[src/rtl/pipe_hazard_unit.sv]
// Hazard detection and operand-forwarding control for the five-stage pipeline.
// Tracks in-flight register writers and stalls only when load data is not yet forwardable.
module pipe_hazard_unit #(
  parameter int RA_W       = 5,
  parameter int DEPTH      = 3,
  parameter int LOAD_STAGE = 2,
  parameter int SEL_W      = 2,
  parameter int CNT_W      = 16
) (
  input  logic             clk,
  input  logic             clr,
  input  logic             id_valid,
  input  logic [RA_W-1:0]  id_rs,
  input  logic [RA_W-1:0]  id_rt,
  input  logic             id_use_rs,
  input  logic             id_use_rt,
  input  logic             id_wreg,
  input  logic             id_m2reg,
  input  logic [RA_W-1:0]  id_wn,
  input  logic             flush,
  output logic             stall,
  output logic [SEL_W-1:0] fwd_a,
  output logic [SEL_W-1:0] fwd_b,
  output logic [CNT_W-1:0] stall_cnt
);

  typedef struct packed {
    logic            v;
    logic            wreg;
    logic            m2reg;
    logic [RA_W-1:0] wn;
  } sb_entry_t;

  sb_entry_t        sb_q [1:DEPTH];
  sb_entry_t        sb_d [1:DEPTH];
  logic [CNT_W-1:0] cnt_q, cnt_d;
  logic             haz_a, haz_b;

  // Scanning oldest to youngest lets the youngest matching producer win.
  // NOTE: every always_comb output gets a default first, so no path can infer a latch.
  always_comb begin
    fwd_a = '0;
    haz_a = 1'b0;
    if (id_use_rs && id_rs != '0) begin
      for (int k = DEPTH; k >= 1; k--) begin
        if (sb_q[k].v && sb_q[k].wreg && sb_q[k].wn == id_rs) begin
          fwd_a = SEL_W'(k);
          haz_a = sb_q[k].m2reg && (k < LOAD_STAGE);
        end
      end
    end
  end

  always_comb begin
    fwd_b = '0;
    haz_b = 1'b0;
    if (id_use_rt && id_rt != '0) begin
      for (int k = DEPTH; k >= 1; k--) begin
        if (sb_q[k].v && sb_q[k].wreg && sb_q[k].wn == id_rt) begin
          fwd_b = SEL_W'(k);
          haz_b = sb_q[k].m2reg && (k < LOAD_STAGE);
        end
      end
    end
  end

  // A taken branch kills the ID instruction, so it can never be the cause of a stall.
  assign stall = id_valid & ~flush & (haz_a | haz_b);

  always_comb begin
    sb_d[1].v     = id_valid & ~flush & ~stall;
    sb_d[1].wreg  = id_wreg;
    sb_d[1].m2reg = id_m2reg;
    sb_d[1].wn    = id_wn;
    for (int k = 2; k <= DEPTH; k++) begin
      sb_d[k] = sb_q[k-1];
    end
    cnt_d = cnt_q;
    if (stall && cnt_q != '1) begin
      cnt_d = cnt_q + 1'b1;
    end
  end

  // NOTE: state uses non-blocking assignments, and every scoreboard entry is reset
  // because stale valid bits would otherwise create phantom hazards after clr.
  always_ff @(posedge clk or posedge clr) begin
    if (clr) begin
      for (int k = 1; k <= DEPTH; k++) begin
        sb_q[k] <= '0;
      end
      cnt_q <= '0;
    end else begin
      for (int k = 1; k <= DEPTH; k++) begin
        sb_q[k] <= sb_d[k];
      end
      cnt_q <= cnt_d;
    end
  end

  assign stall_cnt = cnt_q;

endmodule

[config.mk]
export PLATFORM = asap7
export DESIGN_NAME = pipe_hazard_unit
export DESIGN_NICKNAME = d
export VERILOG_FILES = /design/src/rtl/pipe_hazard_unit.sv
export SDC_FILE = /design/constraint.sdc
export NUM_CORES = 1
export LEC_CHECK = 0
export ABC_AREA = 1
export BUFFER_PORTS_ARGS = -buffer_cell BUFx4_ASAP7_75t_R
export CAP_MARGIN = 40
export CORE_MARGIN = 1
export CORE_UTILIZATION = 40
export CORNER = TC
export DETAILED_ROUTE_END_ITERATION = 8
export SYNTH_ARGS = -nofsm -noshare
export SYNTH_HDL_FRONTEND = slang
export SYNTH_SLANG_ARGS = --single-unit
[constraint.sdc]
# times in ps, capacitances in fF
create_clock -name clk -period 290 [get_ports clk]
set_clock_uncertainty 10 [all_clocks]
set_input_delay 58 -clock clk [delete_from_list [all_inputs] [get_ports clk]]
set_output_delay 58 -clock clk [all_outputs]
set_load 1 [all_outputs]
# Word-level counts from Yosys, hierarchy flattened
# Cells that the tools add are included.
word_totals:
  wordCells: 51
  reg_bits: 38
  output_inout_bits: 21
  input_bits: 23
classes:
  mux: 12
  reduce_logical: 14
  add_sub_neg: 1
  eq_ne: 7
  bitwise: 6
op_table:
  columns: ["operator", "count"]
  rows:
  - ["$eq 5x5->1", 6]
  - ["$add 16x1->16 const B", 1]
  - ["$mux 2", 8]
  - ["$ne 16x16->1 const B", 1]
  - ["$logic_and 1x1->1", 12]
  - ["$reduce_bool 5->1", 2]
  - ["$mux 1", 4]
  - ["$and 1x1->1", 3]
  - ["$not 1->1", 2]
  - ["$or 1x1->1", 1]

# Logic depth before layout (Yosys ltp)
# Gate-level depths: netlist of run 1.
logic_depth:
  ltp_word: 8
  depth_mapped: 9
  mapped_depth_nobuf: 8

# Worst setup path after synthesis of run 1
# No wires, ideal clock.
synth_path:
  kind: "register to register"
  startpoint: "register sb_q (netlist bit sb_d[8])"
  endpoint: "register cnt_q[14], in the netlist stall_cnt[14]"
  required_ps: 257.2
  path_buffers: 1
  setup_ps: 22.8
  arrival_ps: 265.0
  setup_slack_ps: -7.8
  period_less_slack_ps: 297.8
  stages_incl_launch_ff: 8
  cell_sequence: "DFFASRHQNx1 > XOR2x1 > NAND3x1 > NOR3x1 > OAI21x1 > BUFx4 > OAI21x1 > OAI21x1"
synth_via:
  elab_chain_cells: 7
  word_cells_on_any_way: 11
  classes_between: "eq/ne: 2; mux: 4; bitwise: 2; reduce/logical: 3"
synth_lines:
  columns: ["item", "line", "source"]
  rows:
  - ["start, declared", "34", "sb_entry_t sb_q [1:DEPTH];"]
  - ["start signal, assigned by index", "94", "sb_q[k] <= sb_d[k];"]
  - ["$eq 5x5->1, on equally long branches", "46, 59", null]
  - ["$logic_and 1x1->1, on equally long branches", "46, 59", null]
  - ["$mux 1, on equally long branches", "46, 59", null]
  - ["$mux 1, on equally long branches", "44, 57", null]
  - ["$or 1x1->1 (*)", "68", "assign stall = id_valid & ~flush & (haz_a | haz_b);"]
  - ["$and 1x1->1 (*)", "68", null]
  - ["$logic_and 1x1->1 (*)", "79", "if (stall && cnt_q != '1) begin"]
  - ["end signal, assigned", "96", "cnt_q <= cnt_d;"]
  - ["end, declared", "36", "logic [CNT_W-1:0] cnt_q, cnt_d;"]
# Mark *: on every way between the ends. The rest lies on a longest branch, timed or not.
# A chain may end at the register's enable or synchronous reset.

# Final worst setup path of run 1
layout_path:
  startpoint: "register sb_q (netlist bit sb_d[0])"
  endpoint: "output port fwd_b[1]"
layout_via:
  elab_chain_cells: 5
layout_lines:
  columns: ["item", "line", "source"]
  rows:
  - ["$eq 5x5->1", "59", "if (sb_q[k].v && sb_q[k].wreg && sb_q[k].wn == id_rt) begin"]
  - ["$logic_and 1x1->1", "59", null]
  - ["$mux 2 (2 in a row)", "59", null]
  - ["$mux 2", "57", "if (id_use_rt && id_rt != '0) begin"]
  - ["end, declared", "23", "output logic [SEL_W-1:0] fwd_b,"]
# Every way passes these cells.

==> impl_metrics.tcl, run 1 <==
set metrics [dict create \
    status "finished, violations left" \
    violations "setup timing" \
    grt.total_usage 0.0613 \
    clk_transition_reported_paths_ps 40 \
    cp.arrival_ps 291 \
    antenna_cells 0 \
    die-width_um 11.5 \
    drt_wl_total_um 640 \
    ys_ff_latch 38 \
    power_density_nw_per_um2 5260 \
    grt_overflow_total 0 \
    cts_buffers 5 \
    r2r-start "sb_d[8]" \
    ios 44 \
    synth_top_area_cell "DFFASRHQNx1" \
    synthTopCellsByArea "DFFASRHQNx1 (40%), XOR2x2 (11%), OAI21x1 (11%)" \
    drtIter0Drc 14 \
    grt_pass1_wl_um 1050 \
    path_max_fanout 3 \
    fp.dieArea_um2 133 \
    use_m4 0.0218 \
    fill_cells 506 \
    ys.flop_type "DFFASRHQNx1" \
    top_usage_layer "M2" \
    synthCells 228 \
    slew_violations 0 \
    synthTopCellsByCount "DFFASRHQNx1 (38), OAI21x1 (34), INVx1 (33), XOR2x2 (25), NAND2x1 (13)" \
    ys_seq_area_frac 0.398 \
    p_sw_frac 0.331 \
    crit_chain "XNOR2x2, OR3x1, OR4x1, NAND2x1, AOI21x1, BUFx4f" \
    dr_wl_m3_um 333 \
    grt_max_degree 39 \
    critPathKind "register to output pin" \
    firstDrtPassIters 2 \
    hold_class "input pin to register" \
    finalWorstSetupSlack_ps -68.9 \
    ir_worst_vdd_uv 2200 \
    wl_per_cell_um 1.51 \
    multi_input_area_um2 19.2 \
    syn2layout_area_growth_pct 34.8 \
    cts.sinks 38 \
    r2r_end "sb_d[15]" \
    ys_types 31 \
    fin_crit_ps 359 \
    placed_area_um2 46.7 \
    wl_m2_um 238 \
    critPathLaunchType "register" \
    worstHoldStart "id_wn[1]" \
    grt_pass1_vias 2333 \
    grt_setup_unrepaired "true" \
    p_int_uw 171 \
    initial_core_util 0.417 \
    r2r_cells 9 \
    core_area_um2 86.8 \
    switching_power_uw 84.9 \
    finalHoldViolations 0 \
    port_buffers 43 \
    ff_latch_area_um2 14.4 \
    dr_wl_m4_um 42 \
    async_flop_share 1.00 \
    h-tree-depth 2 \
    finalPower_uw 256 \
    worst_pin_slew_ps 116 \
    yosysMostFrequentCell "DFFASRHQNx1" \
    hold_path_end "sb_d[9]" \
    end_kind "output pin" \
    drtAntennaViolNets 0 \
    min_path_cells 2 \
    synth_top_area_share 0.398 \
    cap_viol_max_count 0 \
    pwr-share-seq 0.440 \
    grt.m2_usage 0.130 \
    grt_use_m3 0.126 \
    p_clk_frac 0.331 \
    fmax_mhz 2790 \
    synth.cell_area_um2 36.2 \
    nNetsFinal 379 \
    place.gp.congestion 0.527 \
    period_share 1.24 \
    drive_above_1_share 0.431 \
    syn_avg_cell_area_um2 0.159 \
    insertion_delay_ps 55 \
    pwr-share-comb 0.229 \
    slew_headroom 0.637 \
    setup_viol 21 \
    critPathSlowestCell "DFFASRHQNx1" \
    die_y_um 11.5 \
    p_leak_nw 41.3 \
    synth_warnings 1 \
    cts_tree "done" \
    clock-root-buffer "BUFx2" \
    ff2ff_setup_slack_ps -9 \
    drc 0 \
    critPathRequiredTime_ps 222 \
    final_util 0.562 \
    viasPerCell 5.58 \
    crit_path_max_incr_delay_ps 76 \
    stdcell_area_um2 48.8 \
    via_count 2371 \
    hpwl_um 513 \
    clockBufferDepth 2 \
    fp-row-count 34 \
]
[state kept, by name, indices dropped and copies added (netlist names)]
register and cells:
sb_q 7, stall_cnt 16, sb_d 15
[kinds of logic after synthesis]
logic type | count (synthesis) | share of synthesized area
AO/OA/AOI/OAI | 47 | 0.145
flip-flops | 38 | 0.398
buffers and inverters | 46 | 0.0766
AND/OR/NAND/NOR | 56 | 0.199
XOR/XNOR | 40 | 0.180
other | 1 | 0.00121
[power by group through the flow]
| stage | Combinational, mW | Sequential (mW) | Clock (mW) |
|---|---|---|---|
| final | 0.0587 | 0.113 | 0.0850 |
| after global routing | 0.0616 | 0.113 | 0.0906 |
| after CTS | 0.0585 | 0.113 | 0.0874 |
| after detailed placement | 0.0558 | 0.117 | 0 |
| after global placement | 0.0556 | 0.117 | 0 |
| after floorplan | 0.0367 | 0.116 | 0 |
[through the flow]
| stage | setup WS, ps | TNS (ps) | cells | hold slack (ps) |
|---|---|---|---|---|
| 5_1_grt | -77.0 | -563 | 425 | 6.63 |
| 6_report | -68.9 | -408 | 425 | 10.0 |
| 2_1_floorplan | 1.05 | 0 | 265 | 37.6 |
| 3_5_place_dp | -21.4 | -222 | 404 | 40.5 |
| 3_3_place_gp | -19.1 | -220 | 404 | 39.7 |
| 4_1_cts | -76.5 | -349 | 422 | 9.55 |
[layer usage]
| layer | share of wire | vias up |
|---|---|---|
| M1 | - | 920 |
| M2 | 0.37 | 1346 |
| M3 | 0.52 | 83 |
| M4 | 0.066 | 22 |
| M5 | 0.039 | 0 |
| M6 | 0 | 0 |
| M7 | 0 | - |
[worst max-delay path by stage]
stage | slack [ps] | end | from
after floorplan | 1 | stall_cnt[10] | stall_cnt[1]
after global placement | -19 | fwd_b[0] | id_rt[0]
after detailed placement | -21 | fwd_b[0] | id_rt[0]
after CTS | -76 | fwd_b[1] | sb_d[0]
after global routing | -77 | fwd_b[0] | sb_d[0]
final | -69 | fwd_b[1] | sb_d[0]
[cell usage in the layout, fill, tap and decap left out, types with 5 or more instances in the layout]
| cell | Yosys | final |
|---|---|---|
| AO21x1 | 7 | 7 |
| BUFx2 | 0 | 12 |
| BUFx3 | 0 | 31 |
| BUFx4 | 1 | 38 |
| BUFx4f | 0 | 5 |
| BUFx6f | 2 | 7 |
| DFFASRHQNx1 | 38 | 38 |
| INVx1 | 33 | 33 |
| NAND2x1 | 13 | 13 |
| NAND3x1 | 6 | 6 |
| NOR2x1 | 11 | 11 |
| OAI21x1 | 34 | 34 |
| TIEHIx1 | 1 | 38 |
| XNOR2x2 | 9 | 9 |
| XOR2x1 | 6 | 6 |
| XOR2x2 | 25 | 25 |
[critical path, delay by kind of cell, from the launching register on]
family / cells / cell delay (ps)
and+or+nand+nor: 3 / 86
xor gates and xnor gates: 1 / 42
buffers and inverters: 1 / 19
DFF: 1 / 76
AOI/OAI and AO/OA: 1 / 13
[layout make-up]
| class | count | share of cell area |
|---|---|---|
| clock inverter | 2 | 0.00299 |
| sequential | 38 | 0.295 |
| tie | 38 | 0.0341 |
| clock buffer | 6 | 0.0111 |
| inverter | 42 | 0.0433 |
| multi-input combinational | 143 | 0.394 |
| tap | 68 | 0.0406 |
| timing repair buffer | 88 | 0.178 |
[repair_timing]
action,4_1_cts,5_1_grt
pin swaps,25,27
endpoints found under the setup margin,5,22
gates cloned,0,1
endpoints found under the hold margin,7,0
gates resized for setup,6,5
hold buffers,7,0
setup buffers,3,6
No activity file was read; power rests on OpenSTA's default activity.
==> run 2, diff against run 1 <==
BUFFER_PORTS_ARGS = -buffer_cell BUFx2_ASAP7_75t_R   (was -buffer_cell BUFx4_ASAP7_75t_R)
CORE_MARGIN = unset   (was 1)
CORE_UTILIZATION = 50   (was 40)
PLACE_DENSITY = 0.76   (was unset)
==> run 2 against run 1 <==
Sequential share of layout area rose by 1.1 points. The flow still finishes with violations (setup timing). Sequential cell count is the same. Highest routed layer unchanged. Via count hardly changed. First-iteration DRC count grew to 2.6 times the previous value. Maximum frequency about the same. Sequential power about the same. Cell area is 3.7% lower. Largest cell class unchanged. Critical path depth unchanged. Worst hold slack got worse by 5.5 ps.
==> impl_metrics.tcl, run 2 (synthesized netlist as in run 1, its figures left out) <==
set metrics [dict create \
    status "finished, violations left" \
    violations "setup timing" \
    grt_max_degree 27 \
    finalPower_uw 263 \
    layout.cells.most_common "BUFx2" \
    h-tree-depth 2 \
    drt_wl_total_um 638 \
    critPathRequiredTime_ps 222 \
    fmax_mhz 2790 \
    end_kind "output pin" \
    grt_pass1_vias 2347 \
    finalHoldViolations 0 \
    power_density_nw_per_um2 5600 \
    initial_core_util 0.510 \
    cts.sinks 38 \
    clock-root-buffer "BUFx2" \
    critPathSlowestCell "DFFASRHQNx1" \
    insertion_delay_ps 53 \
    final_cell_mix "BUFx2 (50), DFFASRHQNx1 (38), TIEHIx1 (38)" \
    period_share 1.24 \
    holdWs_ps 4.52 \
    core_area_um2 71.0 \
    fill_cells 361 \
    syn2layout_area_growth_pct 29.9 \
    fin_crit_ps 359 \
    hold_class "input pin to register" \
    fp.dieArea_um2 110 \
    p_sw_frac 0.311 \
    antenna_cells 0 \
    via_count 2373 \
    grt_pass1_wl_um 1040 \
    grt_setup_unrepaired "true" \
    crit_path_max_incr_delay_ps 74 \
    critPathTopFamily "simple AND/OR/NAND/NOR gates" \
    cts_buffers 5 \
    drive_above_1_share 0.420 \
    hpwl_um 495 \
    path_max_fanout 3 \
    finalWorstSetupSlack_ps -68.6 \
    viasPerCell 5.73 \
    wl_per_cell_um 1.54 \
    drtIter0Drc 37 \
    port_buffers 43 \
    ff_latch_area_um2 14.4 \
    slew_headroom 0.626 \
    die_y_um 10.5 \
    pre_cts_ws_ps -20.3 \
    cts_tree "done" \
    slew_violations 0 \
    worst-path-buf-inv 1 \
    ir_worst_vdd_uv 2110 \
    final_util 0.662 \
    critPathLaunchType "register" \
    finalSetupTns_ps -299 \
    place.gp.congestion 0.572 \
    crit_chain "XNOR2x2, OR3x1, OR4x1, NAND2x1, OAI21x1, BUFx3" \
    critPathKind "register to output pin" \
    multi_input_area_um2 19.1 \
    firstDrtPassIters 3 \
    die-width_um 10.5 \
    clockBufferDepth 2 \
    p_leak_nw 38.3 \
    drc 0 \
    p_clk_frac 0.368 \
    ff2ff_setup_slack_ps 0.01 \
    grt.total_usage 0.0738 \
    worst_pin_slew_ps 120 \
    switching_power_uw 82.0 \
    drtAntennaViolNets 0 \
    pwr-share-comb 0.202 \
    setup_viol 5 \
    grt_overflow_total 0 \
    cp.arrival_ps 291 \
    ios 44 \
    nNetsFinal 375 \
    p_int_uw 181 \
    clk_transition_reported_paths_ps 38 \
    fp-row-count 31 \
    cap_viol_max_count 0 \
    largest_reg_flops 16 \
    pwr-share-seq 0.430 \
]
## run 2: cell types whose count changed in the layout (fill, tap and decap cells not counted), sizes merged
cell | previous run | this run
INV | 44 | 42
BUF | 94 | 91
## run 2: final cells by class
| type | instances | area share |
|---|---|---|
| Tap cell | 62 | 0.0385 |
| Inverter | 42 | 0.0450 |
| Sequential cell | 38 | 0.307 |
| Timing Repair Buffer | 84 | 0.152 |
| Tie cell | 38 | 0.0354 |
| Multi-Input combinational cell | 143 | 0.406 |
| Clock buffer | 7 | 0.0164 |
## run 2: final timing paths
path,from,cells after the start,endpoint
max reg2reg,sb_d[9],8,stall_cnt[9]
min reg2reg,sb_d[7],1,sb_q[7]
min,id_wn[1],2,sb_d[9]
max,sb_d[0],6,fwd_b[0]
max in group asynchronous,clr,3,sb_d[11]
min in group asynchronous,clr,2,stall_cnt[9]
## run 2: stage by stage
step                      cells  cell area [µm²]
after global placement      389             44.5
after detailed placement    389             44.5
after CTS                   404             45.9
final                       414             47.0
after global routing        414             47.0
after floorplan             265             38.0
## run 2: power by group through the flow
stage | registers [mW] | logic [mW] | clock network [mW]
floorplan | 0.116 | 0.0367 | 0
global placement | 0.117 | 0.0498 | 0
detailed placement | 0.117 | 0.0504 | 0
CTS | 0.113 | 0.0522 | 0.0971
global route | 0.113 | 0.0557 | 0.103
finish | 0.113 | 0.0531 | 0.0969
## run 2: timing repair
action                                  CTS  global route
resized for setup                         5             6
gates cloned                              0             1
setup buffers                             1             9
endpoints found under the setup margin    5            19
pin swaps                                 3            16
endpoints found under the hold margin     7             0
hold buffers                              7             0
## run 2: routing by layer
metal / GRT usage / wire, µm / up-vias
M7: 0 / 0 / -
M4: 0.0250 / 42 / 28
M2: 0.150 / 225 / 1345
M5: 0.0275 / 32 / 0
M3: 0.157 / 337 / 89
M6: 0 / 0 / 0
M1: - / - / 911
==> run 3, diff against run 2 <==
CORE_MARGIN = 1.2   (was unset)
PLACE_DENSITY = 0.73   (was 0.76)
SLEW_MARGIN = 20   (was unset)
clock period = 465 ps   (was 290 ps; I/O delays follow)
==> run 3 against run 2 <==
The flow now finishes without violations. Via count is 8.7% lower. Combinational power shrank 44%. Power down 43%. Final cell count fell by 9.7%. Setup slack better by 140 ps. Worst hold slack improved by 17 ps. Critical path type unchanged. Largest power group unchanged.
==> impl_metrics.tcl, run 3 (synthesized netlist as in run 1, its figures left out) <==
set metrics [dict create \
    clk_transition_reported_paths_ps 38 \
    cp.arrival_ps 295 \
    fp.dieArea_um2 119 \
    ctsResizeCount 0 \
    status "finished, final reports clean" \
    period_share 0.855 \
    final_cell_mix "BUFx2 (48), DFFASRHQNx1 (38), TIEHIx1 (38)" \
    critPathTopFamily "simple AND/OR/NAND/NOR gates" \
    path_max_fanout 3 \
    die-width_um 10.9 \
    layout.cells.most_common "BUFx2" \
    ff2ff_setup_slack_ps 118 \
    place.gp.congestion 0.568 \
    cts.sinks 38 \
    crit_path_end "fwd_b[0]" \
    drt_wl_total_um 601 \
    fp-row-count 30 \
    drc 0 \
    critPathSlowestCell "DFFASRHQNx1" \
    setup_viol 0 \
    hold_class "input pin to register" \
    postCtsSetupBuffers 0 \
    cap_viol_max_count 0 \
    wl_m2_um 247 \
    cts_hold_buf 0 \
    port_buffers 43 \
    finalNonFillerCells 374 \
    clockBufferDepth 2 \
    worst_pin_slew_ps 167 \
    startpoint "sb_d[3]" \
    drive_above_1_share 0.347 \
    worst-path-stages 6 \
    via_count 2167 \
    cts_buffers 5 \
    dr_wl_m4_um 39 \
    end_kind "output pin" \
    grt_pass1_wl_um 988 \
    ios 44 \
    ir_worst_vdd_uv 1420 \
    nNetsFinal 336 \
    grt_setup_unrepaired "false" \
    r2r-start "stall_cnt[0]" \
    clock-root-buffer "BUFx2" \
    grt.total_usage 0.0639 \
    drtAntennaViolNets 0 \
    viasPerCell 5.79 \
    worst-path-buf-inv 1 \
    largest_reg_flops 16 \
    dp.cells 366 \
    firstDrtPassIters 4 \
    syn2layout_area_growth_pct 18.3 \
    dr_wl_m3_um 284 \
    power_density_nw_per_um2 3490 \
    fin_crit_ps 398 \
    fmax_mhz 2510 \
    hpwl_um 485 \
    pre_cts_ws_ps 85.5 \
    insertion_delay_ps 55 \
    finalWorstSetupSlack_ps 67.3 \
    grt_overflow_total 0 \
    top_layer_used "M5" \
    slew_violations 0 \
    grt_max_degree 39 \
    die_y_um 10.9 \
    finalHoldViolations 0 \
    antenna_cells 0 \
    r2r_end "stall_cnt[4]" \
    critPathRequiredTime_ps 362 \
    critPathKind "register to output pin" \
    slew_headroom 0.478 \
    critPathLaunchType "register" \
    holdWs_ps 21.1 \
    h-tree-depth 2 \
    crit_chain "XNOR2x2, OR3x1, OR4x1, NAND2x1, OAI21x1, BUFx2" \
    drtIter0Drc 51 \
    p_leak_nw 29.7 \
    cts_tree "done" \
    crit_path_max_incr_delay_ps 76 \
    wl_per_cell_um 1.61 \
    initial_core_util 0.530 \
    finalSetupTns_ps 0 \
    grt_pass1_vias 2053 \
    r2r_cells 7 \
    core_area_um2 68.2 \
]
## run 3: cell types whose count changed in the layout (fill, tap and decap cells not counted), sizes merged
| cell | previous run | this run |
|---|---|---|
| BUF | 91 | 50 |
| INV | 42 | 45 |
## run 3: how the worst min path moves through the flow
stage / from / end / cells past startpoint
floorplan: sb_d[7] / sb_q[7] / 1
global placement: sb_d[7] / sb_q[7] / 1
detailed placement: sb_d[7] / sb_q[7] / 1
CTS: id_wn[1] / sb_d[9] / 1
global route: id_wn[1] / sb_d[9] / 1
finish: id_wn[3] / sb_d[11] / 1
## run 3: per-layer routing
layer / GRT usage / vias to the layer above
M2: 0.148 / 1203
M6: 0 / 0
M1: - / 830
M7: 0 / -
M5: 0.0275 / 0
M3: 0.119 / 104
M4: 0.0183 / 30
## run 3: final cells by class
cell class                 count  area, µm²
clock inverter                 3      0.248
tap                           60       1.75
tie                           38       1.66
sequential                    38       14.4
timing repair buffer          45       3.31
multi-input combinational    143       19.0
fill                         382       25.4
clock buffer                   5      0.365
inverter                      42       2.11
## run 3: where the power goes
group | switching, mW | internal, mW | total (mW)
logic | 0.0157 | 0.0141 | 0.0298
clock network | 0.0349 | 0.0142 | 0.0490
registers | 0.00326 | 0.0674 | 0.0707
## run 3: metrics by stage
step	utilization	area, µm²	total power [mW]
finish	0.628	42.8	0.150
global route	0.628	42.8	0.155
CTS	0.628	42.8	0.151
detailed placement	0.619	42.2	0.103
global placement	0.619	42.2	0.103
floorplan	-	37.8	0.0952
